`config.mk`:
```
export PLATFORM = ihp-sg13g2
export DESIGN_NAME = urv_dm_arbiter
export DESIGN_NICKNAME = d
export VERILOG_FILES = /design/src/rtl/urv_dm_arbiter.sv
export SDC_FILE = /design/constraint.sdc
export NUM_CORES = 1
export LEC_CHECK = 0
export ABC_AREA = 0
export BUFFER_PORTS_ARGS = -buffer_cell sg13g2_buf_2
export CAP_MARGIN = 40
export CORE_MARGIN = 24
export CORE_UTILIZATION = 32
export CTS_CLUSTER_SIZE = 4
export DETAILED_ROUTE_END_ITERATION = 8
export PLACE_DENSITY_LB_ADDON = 0.12
export SETUP_SLACK_MARGIN = 0.5
export SYNTH_ARGS = -nofsm -noshare
export SYNTH_HDL_FRONTEND = slang
export SYNTH_SLANG_ARGS = --single-unit
```
`constraint.sdc`:
```
create_clock -name clk_i -period 2 [get_ports clk_i]
set_input_delay 0.2 -clock clk_i [delete_from_list [all_inputs] [get_ports clk_i]]
set_output_delay 0.2 -clock clk_i [all_outputs]
set_load 0.02 [all_outputs]
```
`src/rtl/urv_dm_arbiter.sv`:
```
// Data-memory port arbiter for uRV: shares one memory port between the execute-stage
// load/store path (core) and a debug/DMA master (dbg), with core priority bounded by a starvation limit.
module urv_dm_arbiter #(
    parameter int unsigned STARVE_LIMIT = 4
) (
    input  logic        clk_i,
    input  logic        rst_i,

    input  logic [31:0] c_addr_i,
    input  logic [31:0] c_data_s_i,
    input  logic [3:0]  c_select_i,
    input  logic        c_load_i,
    input  logic        c_store_i,
    output logic        c_ready_o,
    output logic [31:0] c_data_l_o,

    input  logic [31:0] d_addr_i,
    input  logic [31:0] d_data_s_i,
    input  logic [3:0]  d_select_i,
    input  logic        d_load_i,
    input  logic        d_store_i,
    output logic        d_ready_o,
    output logic [31:0] d_data_l_o,

    output logic [31:0] m_addr_o,
    output logic [31:0] m_data_s_o,
    output logic [3:0]  m_select_o,
    output logic        m_load_o,
    output logic        m_store_o,
    input  logic        m_ready_i,
    input  logic [31:0] m_data_l_i,

    output logic [1:0]  grant_o
);

    typedef enum logic [1:0] {
        ST_IDLE = 2'b00,
        ST_CORE = 2'b01,
        ST_DBG  = 2'b10
    } state_t;

    localparam logic [3:0] STARVE_MAX = 4'(STARVE_LIMIT);

    // Store has precedence: a simultaneous load strobe is masked. Result is {store, load}.
    function automatic logic [1:0] strobe_sel(input logic load, input logic store);
        strobe_sel = {store, load & ~store};
    endfunction

    function automatic logic [1:0] grant_code(input state_t st);
        case (st)
            ST_CORE: grant_code = 2'b01;
            ST_DBG:  grant_code = 2'b10;
            default: grant_code = 2'b00;
        endcase
    endfunction

    state_t      state_r;
    state_t      state_next_s;
    logic [1:0]  grant_r;
    logic [3:0]  starve_cnt_r;
    logic        c_req_s;
    logic        d_req_s;
    logic        arb_point_s;
    logic        starve_hit_s;
    logic [1:0]  c_strb_s;
    logic [1:0]  d_strb_s;

    assign c_req_s      = c_load_i | c_store_i;
    assign d_req_s      = d_load_i | d_store_i;
    assign c_strb_s     = strobe_sel(c_load_i, c_store_i);
    assign d_strb_s     = strobe_sel(d_load_i, d_store_i);
    assign starve_hit_s = (starve_cnt_r == STARVE_MAX);

    // Arbitration point: idle, or the owner completes, or the owner withdraws its request.
    always_comb begin
        arb_point_s = 1'b1;
        case (state_r)
            ST_IDLE: arb_point_s = 1'b1;
            ST_CORE: arb_point_s = ~c_req_s | m_ready_i;
            ST_DBG:  arb_point_s = ~d_req_s | m_ready_i;
            default: arb_point_s = 1'b1;
        endcase
    end

    // Next owner; a completing requester that keeps requesting competes as a fresh request.
    always_comb begin
        state_next_s = state_r;
        if (!arb_point_s) begin
            state_next_s = state_r;
        end else if (c_req_s && d_req_s) begin
            state_next_s = starve_hit_s ? ST_DBG : ST_CORE;
        end else if (c_req_s) begin
            state_next_s = ST_CORE;
        end else if (d_req_s) begin
            state_next_s = ST_DBG;
        end else begin
            state_next_s = ST_IDLE;
        end
    end

    // Ownership state and the registered grant code that mirrors it.
    always_ff @(posedge clk_i or posedge rst_i) begin
        if (rst_i) begin
            state_r <= ST_IDLE;
            grant_r <= 2'b00;
        end else begin
            state_r <= state_next_s;
            grant_r <= grant_code(state_next_s);
        end
    end

    // Consecutive core grants made while dbg waits; saturates at the limit.
    always_ff @(posedge clk_i or posedge rst_i) begin
        if (rst_i) begin
            starve_cnt_r <= 4'd0;
        end else if (!d_req_s) begin
            starve_cnt_r <= 4'd0;
        end else if (arb_point_s && (state_next_s == ST_DBG)) begin
            starve_cnt_r <= 4'd0;
        end else if (arb_point_s && (state_next_s == ST_CORE) && !starve_hit_s) begin
            starve_cnt_r <= starve_cnt_r + 4'd1;
        end else begin
            starve_cnt_r <= starve_cnt_r;
        end
    end

    // Memory-side mux; strobes follow the owner's live request so a withdrawal drops them at once.
    always_comb begin
        m_addr_o   = 32'd0;
        m_data_s_o = 32'd0;
        m_select_o = 4'd0;
        m_store_o  = 1'b0;
        m_load_o   = 1'b0;
        c_ready_o  = 1'b0;
        d_ready_o  = 1'b0;
        case (state_r)
            ST_CORE: begin
                m_addr_o   = c_addr_i;
                m_data_s_o = c_data_s_i;
                m_select_o = c_select_i;
                m_store_o  = c_strb_s[1];
                m_load_o   = c_strb_s[0];
                c_ready_o  = m_ready_i & c_req_s;
            end
            ST_DBG: begin
                m_addr_o   = d_addr_i;
                m_data_s_o = d_data_s_i;
                m_select_o = d_select_i;
                m_store_o  = d_strb_s[1];
                m_load_o   = d_strb_s[0];
                d_ready_o  = m_ready_i & d_req_s;
            end
            ST_IDLE: begin
                m_addr_o   = 32'd0;
                m_data_s_o = 32'd0;
                m_select_o = 4'd0;
            end
            default: begin
                m_addr_o   = 32'd0;
                m_data_s_o = 32'd0;
                m_select_o = 4'd0;
            end
        endcase
    end

    assign grant_o    = grant_r;
    assign c_data_l_o = m_data_l_i;
    assign d_data_l_o = m_data_l_i;

endmodule

```
== Word-level counts from Yosys, hierarchy flattened ==
Index checks and enable logic that the tools add are counted.

* Bits of input ports: 175
* Bits in registers: 8
* Word-level logic and storage cells: 44

* $add $sub $neg: 1
* Mux-type cells: 17
* Reduce and logical (&&, ||, !) cells: 5
* Bitwise operators: 12
* Equality and inequality tests: 6

{| class="wikitable"
|+ Operators with widths
! cell !! count
|-
| $pmux 32 s2 || 2
|-
| $mux 4 || 3
|-
| $mux 2 || 5
|-
| $pmux 4 s2 || 1
|-
| $pmux 1 s2 || 3
|-
| $add 4x1->4 const B || 1
|-
| $and 1x1->1 || 4
|-
| $eq 2x1->1 const B || 2
|-
| $eq 2x2->1 const B || 2
|-
| $eq 4x3->1 const B || 1
|-
| $logic_and 1x1->1 || 4
|-
| $not 1->1 || 4
|-
| $or 1x1->1 || 4
|-
| $pmux 2 s2 || 1
|-
| $ne 3x1->1 const B || 1
|-
| $mux 1 || 2
|-
| $logic_not 1->1 || 1
|}

== Longest topological paths before layout ==
Gate-level depths: netlist (run 1).

* Depth after elaboration: 11
* Mapped depth: 6
* Depth with buffers taken out: 4

== Worst setup path before layout (run 1) ==
No wires, ideal clock.

* Path kind: register to output
* Start point: register grant_o[0] (netlist name)
* End point: output port m_addr_o[16]
* Path slack: 0.966 ns
* Stages on the path, launching flop included: 7
* Buffers on the path: 3
* Data arrival time: 0.834 ns
* Required time: 1.800 ns
* Cells stage by stage: dfrbpq_1 nor2b_1 buf_4 buf_8 buf_8 a22oi_1 inv_1

{| class="wikitable"
|+ RTL lines
! item !! RTL line !! source
|-
| end, declared || 25 || <nowiki>output logic [31:0] m_addr_o,</nowiki>
|}

==> results of run 1 <==
## path summary, 6_finish.rpt
path	start	endpoint	slack, ps	cells past startpoint
max in group asynchronous	rst_i	grant_o[0]$_DFF_PP0_	1610	2
min in group asynchronous	rst_i	grant_o[1]$_DFF_PP0_	360	2
setup reg to reg	grant_o[1]$_DFF_PP0_	starve_cnt_r[1]$_DFFE_PP0P_	970	6
hold / removal	m_ready_i	starve_cnt_r[1]$_DFFE_PP0P_	320	4
hold reg to reg	starve_cnt_r[3]$_DFFE_PP0P_	starve_cnt_r[3]$_DFFE_PP0P_	350	2
setup / recovery	grant_o[0]$_DFF_PP0_	m_data_s_o[16]	640	6
## stage by stage
step	utilization, %	area, um2	hold WS (ps)
final	53.1	4190	325
after global routing	53.1	4190	340
after CTS	52.9	4170	318
after detailed placement	52.0	4100	337
after global placement	52.0	4100	341
after floorplan	-	2660	309
## power by group through the flow
stage                     Sequential, mW  Clock, mW  Combinational [mW]
final                              0.193     0.0802               0.534
after global routing               0.195     0.0895               0.577
after CTS                          0.192     0.0822               0.533
after detailed placement           0.194          0               0.528
after global placement             0.193          0               0.524
after floorplan                    0.191          0               0.352
## layer usage
layer / vias to the layer above / track usage [%]
Metal5: - / 0
Metal4: 4 / 0.665
Metal3: 84 / 15.5
Metal2: 1093 / 21.4
Metal1: 1215 / -
## cells in the final DEF (no fill, tap or decap)
master    instances
nor2b_2           2
a21oi_1           5
or2_1             2
and3_1            1
dfrbpq_1          4
nand2_1           1
nand3_1           7
nor3_1            3
a221oi_1          3
nor2_1            7
nor2_2            1
buf_1            14
buf_2           227
a22oi_1          71
buf_4             3
o21ai_1           9
dfrbpq_2          2
nand2b_2          1
and2_1            1
nand3b_1          3
inv_2             1
nand4_1           1
nand2b_1          2
nor2b_1           2
inv_1            75
## final cells by class
type / instances / area share [%]
multi-input cells: 122 / 30.3
flip-flops and latches: 6 / 7.11
repair buffers: 241 / 51.6
inverters: 76 / 9.93
clock buffers: 3 / 1.04
## logic make-up (layout without fill, tap and decap cells)
kind of cell | Yosys count | in the layout
buf+inv | 157 | 320
flops | 6 | 6
compound gates | 88 | 88
simple gates | 34 | 34
## worst max-delay path: stages (launching register included)
cell and delay [ps]:
dfrbpq_2 220, nor2b_2 150, buf_1 190, buf_1 210
a22oi_1 100, inv_1 40, buf_2 100
## flip-flops by register name, indices dropped and copies added, names as in the netlist
signal        flops
starve_cnt_r      4
grant_o           2
## synthesized netlist by cell type (2+ instances only)
| cell | count | area share [%] |
|---|---|---|
| a21oi_1 | 5 | 1.7 |
| a221oi_1 | 3 | 1.6 |
| a22oi_1 | 71 | 29 |
| buf_1 | 64 | 18 |
| buf_2 | 12 | 4.1 |
| buf_8 | 4 | 3.6 |
| dfrbpq_1 | 6 | 11 |
| inv_1 | 75 | 15 |
| nand2b_1 | 2 | 0.68 |
| nand3_1 | 7 | 2.4 |
| nand3b_1 | 3 | 1.4 |
| nor2_1 | 7 | 1.9 |
| nor2b_1 | 3 | 1.0 |
| nor3_1 | 3 | 1.0 |
| o21ai_1 | 9 | 3.1 |
| or2_1 | 2 | 0.68 |
## what timing repair did
| item | 4_1_cts | 5_1_grt |
|---|---|---|
| gates resized for setup | 4 | 8 |
| endpoints found under the setup margin | 17 | 50 |
| hold endpoints to repair | 0 | 0 |
| pin swaps | 0 | 0 |
| setup buffers | 2 | 0 |
==> impl_table.tex, run 1 <==
\begin{tabular}{lr}
\hline
Metric & Value \\
\hline
\multicolumn{2}{l}{\textbf{Final layout}} \\
\quad Register Area & 298 um2 \\
\quad \# nets final & 625 \\
\quad Diode insertion count for antenna repair & 0 \\
\quad Number of non-filler instances in the completed layout & 448 \\
\quad Fraction of final layout cells with drive strength greater than 1 & 52.9\% \\
\quad Fill cell instance count of the final layout & 524 \\
\quad P\&R area growth vs syn & 57.6\% \\
\quad Combined area of the multi-input logic cells & 1270 um2 \\
\multicolumn{2}{l}{\textbf{Run}} \\
\quad Maximum capacitance violations & 0 \\
\multicolumn{2}{l}{\textbf{Route}} \\
\quad Final wirelength & 13900 um \\
\quad Initial DRC count & 108 \\
\quad Average wire length per cell after detail routing & 31.0 um \\
\quad ANT nets after route & 0 \\
\quad Post-detailed-route DRC marker count & 0 \\
\quad Highest Signal Layer & Metal5 \\
\quad Number of detailed-routing iterations run before antenna repair & 4 \\
\quad Via total after detailed routing & 2396 \\
\quad Metal3 layer wire length in the routed design & 6550 um \\
\quad Metal2 Routed Length & 6880 um \\
\quad Length of routed Metal4 wiring & 458 um \\
\quad Via/cell ratio & 5.35 \\
\multicolumn{2}{l}{\textbf{Synth}} \\
\quad Post-Synthesis Cell Area & 2660 um2 \\
\quad Compound-gate portion of the synthesized area & 35.5\% \\
\quad Sequential-to-total area share from yosys stat & 11.1\% \\
\quad XOR/XNOR share of the synthesized area & 0\% \\
\quad Mean instance size in the synthesized netlist & 9.32 um2 \\
\quad Main combinational cell family by area after synthesis & buffers and inverters \\
\quad Yosys synthesis warning count & 1 \\
\quad Count of cell types in the netlist & 25 \\
\quad Register bit count reported by yosys & 6 \\
\quad Simple-Gate Fraction of Synth Area & 12.1\% \\
\quad Synthesized instance count & 285 \\
\quad Top\_reg\_cell synth & dfrbpq\_1 \\
\quad Area reported by Yosys stat & 2650 um2 \\
\quad Post-synthesis net count & 460 \\
\quad Fraction of synthesized area in multiplexers & 0\% \\
\multicolumn{2}{l}{\textbf{Timing}} \\
\quad Setup repair after global routing missed its margin & false \\
\quad Final-report hold violation count & 0 \\
\quad Pins Over Slew Limit & 0 \\
\quad Share of the cycle needed by the critical path after routing & 68.0\% \\
\quad Pins over their fanout limit & 0 \\
\quad Worst-case clock skew & 0.0650 ps \\
\quad Slew @ Worst Pin & 228 ps \\
\quad PnR worst setup slack & 640 ps \\
\quad Sum Neg Setup Slack & 0 ps \\
\quad Worst slew margin & 90.9\% \\
\quad Final critical delay including setup and external delays & 1360 ps \\
\quad Setup violation total in the final timing report & 0 \\
\quad Maximum clock frequency & 0.736 GHz \\
\multicolumn{2}{l}{\textbf{Clocking}} \\
\quad Skew-Pair Late Insertion Delay & 160 ps \\
\quad CTS tree & built \\
\quad Cts hold-fix bufs & 0 \\
\quad Total CTS buffers & 3 \\
\quad Number of sinks on the clock net & 6 \\
\quad Register clock-pin slew on the reported worst setup and hold paths & 30 ps \\
\quad Worst-case clock buffer depth & 2 \\
\quad Clock root buffer master & buf\_4 \\
\quad Clock H-tree levels & 1 \\
\multicolumn{2}{l}{\textbf{Placement}} \\
\quad Post-Place Setup Slack & 557 ps \\
\quad Inst Count DP & 443 \\
\quad Port buffer count & 216 \\
\quad Placed wire-length estimate after detailed placement & 12700 um \\
\quad Final weighted congestion of routability-driven global placement & 0.628 \\
\multicolumn{2}{l}{\textbf{Pwr}} \\
\quad Sequential share of power & 23.9\% \\
\quad Standby leakage power & 256 nW \\
\quad Worst vdd rail ir drop & 1.56 mV \\
\quad Part of the total power dissipated in combinational logic & 66.1\% \\
\quad Switching power as a share of total power & 41.9\% \\
\quad Clock share of power & 9.9\% \\
\quad Areal power density over the cells & 193 nW/um2 \\
\quad Net switching power & 338 uW \\
\quad Total internal power & 469 uW \\
\quad Sum of internal, switching and leakage power & 807 uW \\
\multicolumn{2}{l}{\textbf{Critical path}} \\
\quad WP data required & 1800 ps \\
\quad Classification of the worst setup path & reg2out \\
\quad Critical path fanouts, max & 8 \\
\quad Arrival @ worst endpoint & 1160 ps \\
\quad Crit end category & primary output \\
\quad Critical Path Start Type & flip-flop \\
\multicolumn{2}{l}{\textbf{GRT}} \\
\quad Vias in the first global route & 2419 \\
\quad Aggregate global routing overflow & 0 \\
\quad Wire length of the first global-routing pass & 19000 um \\
\quad Maximum number of pins on one net before global-route repair & 9 \\
\quad All-Layer GR Usage & 9.21\% \\
\quad Initial antenna violation count & 0 \\
\multicolumn{2}{l}{\textbf{Floorplan}} \\
\quad Die ar. & 19400 um2 \\
\quad Area of the core region & 7890 um2 \\
\quad Well-Tap Cells & 0 \\
\quad Vert. Die Dim & 139 um \\
\quad Ports & 313 \\
\quad Row cnt & 23 \\
\quad Die X & 139 um \\
\quad Initial standard-cell utilization of the core & 33.7\% \\
\multicolumn{2}{l}{\textbf{Worst hold path}} \\
\quad Hold/Removal Path Class & in2reg \\
\multicolumn{2}{l}{\textbf{Outcome}} \\
\quad Outcome & finished, final reports clean \\
\hline
\end{tabular}
Note: power is estimated with default switching activity, not from simulation.
==> run 2: changes to the inputs <==
--- a/config.mk
+++ b/config.mk
@@ -5,11 +5,11 @@
 export SDC_FILE = /design/constraint.sdc
 export NUM_CORES = 1
 export LEC_CHECK = 0
-export ABC_AREA = 0
+export ABC_AREA = 1
 export BUFFER_PORTS_ARGS = -buffer_cell sg13g2_buf_2
 export CAP_MARGIN = 40
 export CORE_MARGIN = 24
-export CORE_UTILIZATION = 32
+export CORE_UTILIZATION = 31
 export CTS_CLUSTER_SIZE = 4
 export DETAILED_ROUTE_END_ITERATION = 8
 export PLACE_DENSITY_LB_ADDON = 0.12
==> constraint.sdc (replaced) <==
create_clock -name clk_i -period 1.3 [get_ports clk_i]
set_input_delay 0.13 -clock clk_i [delete_from_list [all_inputs] [get_ports clk_i]]
set_output_delay 0.13 -clock clk_i [all_outputs]
set_load 0.02 [all_outputs]
==> run 2 against run 1 <==
Net effect: sequential share of layout area shrank 1.7 points; clock-buffer cell count grew 1; clock power grew 72%; via count grew 4.1%; design area grew 31%; synthesized cell count grew 22%; wire length grew 1.6%; largest cell class unchanged.
==> impl_table.tex, run 2 <==
\begin{tabular}{lr}
\hline
Metric & Value \\
\hline
\multicolumn{2}{l}{\textbf{Final layout}} \\
\quad Fraction of final layout cells with drive strength greater than 1 & 57.6\% \\
\quad Fill cell instance count of the final layout & 500 \\
\quad Largest register FFs & 4 \\
\quad Most used cells in the layout excluding fill and tap cells & buf\_2, inv\_1, o21ai\_1 \\
\quad Register Area & 298 um2 \\
\quad Diode insertion count for antenna repair & 0 \\
\quad Combined area of the multi-input logic cells & 1690 um2 \\
\quad P\&R area growth vs syn & 92.3\% \\
\quad Most common library cell in the layout ignoring fill and taps & buf\_2 \\
\quad \# nets final & 704 \\
\quad Largest Register & starve\_cnt\_r \\
\multicolumn{2}{l}{\textbf{Critical path}} \\
\quad CP max-delay cell & dfrbpq\_2 \\
\quad Arrival @ worst endpoint & 980 ps \\
\quad Classification of the worst setup path & reg2out \\
\quad R2r worst-path depth & 10 \\
\quad Critical path fanouts, max & 7 \\
\quad Crit end category & primary output \\
\quad Critical Path Start Type & flip-flop \\
\quad Count of buffering cells on the critical path with inverters included & 5 \\
\quad Count of cell instances traversed by the critical path & 8 \\
\quad WP data required & 1170 ps \\
\quad Ordered cell list for the critical path & inv\_4 -> nor2\_2 -> buf\_8 -> buf\_16 -> buf\_1 -> nand2\_1 -> o21ai\_1 -> buf\_2 \\
\quad Worst stage delay on the critical path & 190 ps \\
\quad Crit path max-delay family & buffers and inverters \\
\multicolumn{2}{l}{\textbf{Route}} \\
\quad Post-detailed-route DRC marker count & 0 \\
\quad Final wirelength & 14100 um \\
\quad Via/cell ratio & 4.73 \\
\quad Number of detailed-routing iterations run before antenna repair & 4 \\
\quad Average wire length per cell after detail routing & 26.7 um \\
\quad Metal2 Routed Length & 6910 um \\
\quad Length of routed Metal4 wiring & 276 um \\
\quad Via total after detailed routing & 2495 \\
\quad ANT nets after route & 0 \\
\quad Initial DRC count & 146 \\
\quad Metal3 layer wire length in the routed design & 6930 um \\
\quad Highest Signal Layer & Metal4 \\
\multicolumn{2}{l}{\textbf{Clocking}} \\
\quad Worst-case clock buffer depth & 2 \\
\quad Number of sinks on the clock net & 6 \\
\quad Clock root buffer master & buf\_4 \\
\quad Skew-Pair Late Insertion Delay & 160 ps \\
\quad Total CTS buffers & 3 \\
\quad CTS tree & built \\
\quad Clock H-tree levels & 1 \\
\quad Register clock-pin slew on the reported worst setup and hold paths & 30 ps \\
\multicolumn{2}{l}{\textbf{GRT}} \\
\quad Maximum number of pins on one net before global-route repair & 9 \\
\quad Vias in the first global route & 2526 \\
\quad All-Layer GR Usage & 8.49\% \\
\quad Initial antenna violation count & 0 \\
\quad Wire length of the first global-routing pass & 18600 um \\
\quad Aggregate global routing overflow & 0 \\
\multicolumn{2}{l}{\textbf{Synth}} \\
\quad Count leader, synth & nand2\_1 \\
\quad Most common library cells after synthesis & nand2\_1, inv\_1, buf\_1, o21ai\_1, nor2\_1 \\
\quad Synthesized instance count & 349 \\
\quad Area fraction of the dominant cell type after synthesis & 22.3\% \\
\quad Cell types with the largest area share after synthesis & o21ai\_1, nand2\_1, buf\_1 \\
\quad Register bit count reported by yosys & 6 \\
\quad Yosys synthesis warning count & 1 \\
\quad Count of cell types in the netlist & 17 \\
\quad Post-synthesis net count & 524 \\
\quad Mean instance size in the synthesized netlist & 8.15 um2 \\
\quad Post-Synthesis Cell Area & 2840 um2 \\
\quad Cell type with the largest total area after synthesis & o21ai\_1 \\
\quad Sequential-to-total area share from yosys stat & 10.3\% \\
\quad Top\_reg\_cell synth & dfrbpq\_1 \\
\multicolumn{2}{l}{\textbf{Timing}} \\
\quad Share of the cycle needed by the critical path after routing & 85.1\% \\
\quad Setup violation total in the final timing report & 0 \\
\quad Min Hold Slack & 253 ps \\
\quad Final-report hold violation count & 0 \\
\quad Setup repair after global routing missed its margin & true \\
\quad Slew @ Worst Pin & 236 ps \\
\quad Maximum clock frequency & 0.904 GHz \\
\quad Worst-case clock skew & 3.11 ps \\
\quad Worst slew margin & 90.6\% \\
\quad Sum Neg Setup Slack & 0 ps \\
\quad Pins over their fanout limit & 0 \\
\quad Final critical delay including setup and external delays & 1110 ps \\
\quad Pins Over Slew Limit & 0 \\
\multicolumn{2}{l}{\textbf{Floorplan}} \\
\quad Initial standard-cell utilization of the core & 32.8\% \\
\quad Die X & 144 um \\
\quad Well-Tap Cells & 0 \\
\quad Vert. Die Dim & 144 um \\
\quad Die ar. & 20700 um2 \\
\quad Row cnt & 24 \\
\quad Ports & 313 \\
\quad Area of the core region & 8670 um2 \\
\multicolumn{2}{l}{\textbf{Placement}} \\
\quad Final weighted congestion of routability-driven global placement & 0.605 \\
\quad Port buffer count & 216 \\
\quad Placed wire-length estimate after detailed placement & 12000 um \\
\multicolumn{2}{l}{\textbf{Run}} \\
\quad Maximum capacitance violations & 0 \\
\multicolumn{2}{l}{\textbf{Pwr}} \\
\quad Standby leakage power & 254 nW \\
\quad Worst vdd rail ir drop & 4.36 mV \\
\quad Areal power density over the cells & 584 nW/um2 \\
\multicolumn{2}{l}{\textbf{Worst hold path}} \\
\quad Depth of the worst hold-timing path & 4 \\
\quad Hold/Removal Path Class & in2reg \\
\multicolumn{2}{l}{\textbf{Outcome}} \\
\quad Outcome & finished, final reports clean \\
\hline
\end{tabular}
run 2: final timing paths:
check | slack (ps) | from | to
setup / recovery | 190 | grant_o[0]$_DFF_PP0_ | m_addr_o[15]
hold / removal | 250 | m_ready_i | grant_o[0]$_DFF_PP0_
setup reg to reg | 240 | grant_o[0]$_DFF_PP0_ | starve_cnt_r[3]$_DFFE_PP0P_
hold reg to reg | 310 | starve_cnt_r[1]$_DFFE_PP0P_ | starve_cnt_r[1]$_DFFE_PP0P_
max in group asynchronous | 970 | rst_i | grant_o[1]$_DFF_PP0_
min in group asynchronous | 300 | rst_i | starve_cnt_r[1]$_DFFE_PP0P_
run 2: cell families after synthesis:
| logic type | Yosys count | synth area share, % |
|---|---|---|
| DFF | 6 | 10.3 |
| xor gates and xnor gates | 2 | 1.02 |
| buffers and inverters | 160 | 36.4 |
| AOI/OAI and AO/OA | 71 | 22.7 |
| and+or+nand+nor | 110 | 29.5 |
run 2: area by class of cell:
type | count | area share [%]
multi-input cells | 183 | 30.9
flip-flops and latches | 6 | 5.44
inverters | 80 | 8.06
repair buffers | 255 | 54.6
clock buffers | 4 | 0.929
run 2: repair_timing:
item	CTS	global route
setup buffers	11	4
pin swaps	7	13
setup endpoints to repair	78	78
resized for setup	63	53
hold buffers	0	0
run 2: through the flow:
stage | area [um2] | total power [mW] | util [%] | cells | setup slack (ps)
2_1_floorplan | 2920 | 1.51 | - | 349 | 467
3_3_place_gp | 4420 | 2.19 | 51.0 | 509 | 276
3_5_place_dp | 4420 | 2.20 | 51.0 | 509 | 246
4_1_cts | 5030 | 2.91 | 58.1 | 524 | 201
5_1_grt | 5470 | 3.40 | 63.1 | 528 | 128
6_report | 5470 | 3.20 | 63.1 | 528 | 193
run 2: where the power goes:
part           internal [mW]  total [mW]  switching (mW)
Combinational           1.36        2.68            1.33
Clock                 0.0926       0.138          0.0451
Sequential             0.334       0.373          0.0394
Total                   1.79        3.20            1.41
run 2: worst register-to-register path, stage delays in order (launching register included):
cell and delay [ps]:
dfrbpq_2 190, inv_4 30, nor2_2 100, buf_8 130, buf_16 80, nand2_2 60, nand2_2 50, nand2_2 90
nor2_2 100, nand2_1 60, nand2_1 40
run 2: routing by layer:
metal / up-vias / GRT usage, %
Metal1: 1340 / -
Metal2: 1099 / 19.4
Metal5: - / 0
Metal3: 56 / 14.7
Metal4: 0 / 0.411
==> run 3: changes to the inputs <==
--- a/config.mk
+++ b/config.mk
@@ -8,11 +8,14 @@
 export ABC_AREA = 1
 export BUFFER_PORTS_ARGS = -buffer_cell sg13g2_buf_2
 export CAP_MARGIN = 40
+export CELL_PAD_IN_SITES_DETAIL_PLACEMENT = 1
+export CELL_PAD_IN_SITES_GLOBAL_PLACEMENT = 2
 export CORE_MARGIN = 24
-export CORE_UTILIZATION = 31
+export CORE_UTILIZATION = 11
 export CTS_CLUSTER_SIZE = 4
 export DETAILED_ROUTE_END_ITERATION = 8
 export PLACE_DENSITY_LB_ADDON = 0.12
+export RECOVER_POWER = 50
 export SETUP_SLACK_MARGIN = 0.5
 export SYNTH_ARGS = -nofsm -noshare
 export SYNTH_HDL_FRONTEND = slang
==> run 3 against run 2 <==
Net effect: sequential cell count unchanged; clock power up 69%; worst setup slack better by 64 ps; highest routed layer unchanged; critical path depth unchanged; non-clock buffer count up 2; critical path type unchanged.
==> impl_table.tex, run 3 (synthesis gave the netlist of run 2 again) <==
\begin{tabular}{lr}
\hline
Metric & Value \\
\hline
\multicolumn{2}{l}{\textbf{Outcome}} \\
\quad Outcome & finished, final reports clean \\
\multicolumn{2}{l}{\textbf{GRT}} \\
\quad Maximum number of pins on one net before global-route repair & 9 \\
\quad Vias in the first global route & 2647 \\
\quad Wire length of the first global-routing pass & 22000 um \\
\quad Aggregate global routing overflow & 0 \\
\quad All-Layer GR Usage & 4.70\% \\
\quad Initial antenna violation count & 0 \\
\multicolumn{2}{l}{\textbf{Run}} \\
\quad Maximum capacitance violations & 0 \\
\multicolumn{2}{l}{\textbf{Floorplan}} \\
\quad Row cnt & 41 \\
\quad Area of the core region & 24800 um2 \\
\quad Die ar. & 43600 um2 \\
\quad Die X & 209 um \\
\quad Initial standard-cell utilization of the core & 11.4\% \\
\quad Well-Tap Cells & 0 \\
\quad Ports & 313 \\
\quad Vert. Die Dim & 209 um \\
\multicolumn{2}{l}{\textbf{Critical path}} \\
\quad Crit end category & primary output \\
\quad CP max-delay cell & dfrbpq\_2 \\
\quad Ordered cell list for the critical path & inv\_4 -> nor2\_2 -> buf\_8 -> buf\_16 -> buf\_16 -> nand2\_2 -> o21ai\_1 -> buf\_2 \\
\quad R2r worst-path depth & 10 \\
\quad Crit-path most repeated cell & buf\_16 \\
\quad Critical Path Start Type & flip-flop \\
\quad WP data required & 1170 ps \\
\quad Critical Path End & m\_addr\_o[3] \\
\quad Worst reg2reg setup slack & 280 ps \\
\quad Arrival @ worst endpoint & 910 ps \\
\quad Critical register-to-register path startpoint & grant\_o[0]\$\_DFF\_PP0\_ \\
\quad Critical path fanouts, max & 8 \\
\quad Classification of the worst setup path & reg2out \\
\quad Worst stage delay on the critical path & 190 ps \\
\quad Critical R2R Capture & starve\_cnt\_r[2]\$\_DFFE\_PP0P\_ \\
\quad Launch point of the critical path & grant\_o[0]\$\_DFF\_PP0\_ \\
\multicolumn{2}{l}{\textbf{Pwr}} \\
\quad Switching power as a share of total power & 44.5\% \\
\quad Sum of internal, switching and leakage power & 3.20 mW \\
\quad Areal power density over the cells & 600 nW/um2 \\
\quad Total internal power & 1.78 mW \\
\quad Net switching power & 1.43 mW \\
\quad Standby leakage power & 1210 nW \\
\quad Part of the total power dissipated in combinational logic & 81.0\% \\
\quad Worst vdd rail ir drop & 5.14 mV \\
\quad Clock share of power & 7.3\% \\
\quad Sequential share of power & 11.7\% \\
\multicolumn{2}{l}{\textbf{Route}} \\
\quad Length of routed Metal4 wiring & 305 um \\
\quad Via total after detailed routing & 2417 \\
\quad Metal2 Routed Length & 9200 um \\
\quad Via/cell ratio & 4.56 \\
\quad Average wire length per cell after detail routing & 31.0 um \\
\quad Final wirelength & 16400 um \\
\quad Initial DRC count & 92 \\
\quad ANT nets after route & 0 \\
\quad Highest Signal Layer & Metal4 \\
\quad Post-detailed-route DRC marker count & 0 \\
\quad Metal3 layer wire length in the routed design & 6910 um \\
\quad Number of detailed-routing iterations run before antenna repair & 4 \\
\multicolumn{2}{l}{\textbf{Final layout}} \\
\quad P\&R area growth vs syn & 87.6\% \\
\quad Register Area & 298 um2 \\
\quad Combined area of the multi-input logic cells & 1670 um2 \\
\quad Largest register FFs & 4 \\
\quad Fraction of final layout cells with drive strength greater than 1 & 55.1\% \\
\quad Fill cell instance count of the final layout & 2019 \\
\quad \# nets final & 706 \\
\quad Most common library cell in the layout ignoring fill and taps & buf\_2 \\
\quad Diode insertion count for antenna repair & 0 \\
\quad Largest Register & starve\_cnt\_r \\
\quad Most used cells in the layout excluding fill and tap cells & buf\_2, inv\_1, o21ai\_1 \\
\multicolumn{2}{l}{\textbf{Timing}} \\
\quad Share of the cycle needed by the critical path after routing & 80.2\% \\
\quad Final critical delay including setup and external delays & 1040 ps \\
\quad Slew @ Worst Pin & 248 ps \\
\quad Worst slew margin & 90.1\% \\
\quad Maximum clock frequency & 0.959 GHz \\
\quad Setup violation total in the final timing report & 0 \\
\quad Final-report hold violation count & 0 \\
\quad Setup repair after global routing missed its margin & true \\
\quad Pins Over Slew Limit & 0 \\
\quad Pins over their fanout limit & 0 \\
\quad Worst-case clock skew & 1.78 ps \\
\quad Sum Neg Setup Slack & 0 ps \\
\multicolumn{2}{l}{\textbf{Placement}} \\
\quad Placed wire-length estimate after detailed placement & 14900 um \\
\quad Final weighted congestion of routability-driven global placement & 0.565 \\
\quad Port buffer count & 216 \\
\multicolumn{2}{l}{\textbf{Clocking}} \\
\quad Register clock-pin slew on the reported worst setup and hold paths & 20 ps \\
\quad Skew-Pair Late Insertion Delay & 120 ps \\
\quad Total CTS buffers & 3 \\
\quad Clock H-tree levels & 1 \\
\quad Worst-case clock buffer depth & 2 \\
\quad Number of sinks on the clock net & 6 \\
\quad Cts hold-fix bufs & 0 \\
\quad Clock root buffer master & buf\_8 \\
\quad CTS tree & built \\
\multicolumn{2}{l}{\textbf{Worst hold path}} \\
\quad Hold/Removal Path Class & in2out \\
\hline
\end{tabular}
-- run 3: changes by cell type in the layout (fill, tap and decap cells not counted), sizes merged --
cell	previous run	this run
buf	259	261
-- run 3: through the flow --
stage               utilization, %  hold WS [ps]  instances  area [um2]  setup slack [ps]
floorplan                        -           290        349        2920               467
global placement              17.9           260        511        4440               237
detailed placement            17.9           260        511        4440               200
CTS                           20.8           260        527        5170               237
global route                  21.5           260        530        5330               195
finish                        21.5           260        530        5330               257
-- run 3: per-layer routing --
metal / vias to the layer above / GRT usage, %
Metal5: - / 0
Metal4: 0 / 0.0307
Metal3: 22 / 6.97
Metal2: 1053 / 12.4
Metal1: 1342 / -
-- run 3: critical path: cells and delay by family (launching register included) --
family / cells / cell delay (ps)
and+or+nand+nor: 2 / 130
DFF: 1 / 190
buffers and inverters: 5 / 440
AOI/OAI and AO/OA: 1 / 40
-- run 3: layout make-up --
class                           count  share of cell area [%]
Timing Repair Buffer              257                    53.5
Multi-Input combinational cell    183                    31.2
Inverter                           80                    8.27
Sequential cell                     6                    5.58
Clock buffer                        4                    1.46
-- run 3: power by group through the flow --
| stage | sequential, mW | combinational [mW] | clock (mW) |
|---|---|---|---|
| after detailed placement | 0.374 | 1.96 | 0 |
| after global routing | 0.383 | 2.81 | 0.243 |
| after CTS | 0.374 | 2.54 | 0.236 |
| after global placement | 0.377 | 1.95 | 0 |
| after floorplan | 0.374 | 1.14 | 0 |
| final | 0.374 | 2.59 | 0.233 |
-- run 3: worst min-delay path by stage --
| stage | cells past startpoint | from | to |
|---|---|---|---|
| after floorplan | 2 | starve_cnt_r[1]$_DFFE_PP0P_ | starve_cnt_r[1]$_DFFE_PP0P_ |
| final | 0 | m_data_l_i[28] | c_data_l_o[28] |
| after detailed placement | 0 | m_data_l_i[4] | c_data_l_o[4] |
| after global routing | 0 | m_data_l_i[13] | d_data_l_o[13] |
| after global placement | 0 | m_data_l_i[4] | c_data_l_o[4] |
| after CTS | 0 | m_data_l_i[4] | c_data_l_o[4] |
-- run 3: timing repair --
item,in CTS,in global routing
gates resized for setup,84,25
cloned,0,0
pin swaps,5,6
setup buffers,12,3
setup endpoints to repair,78,78
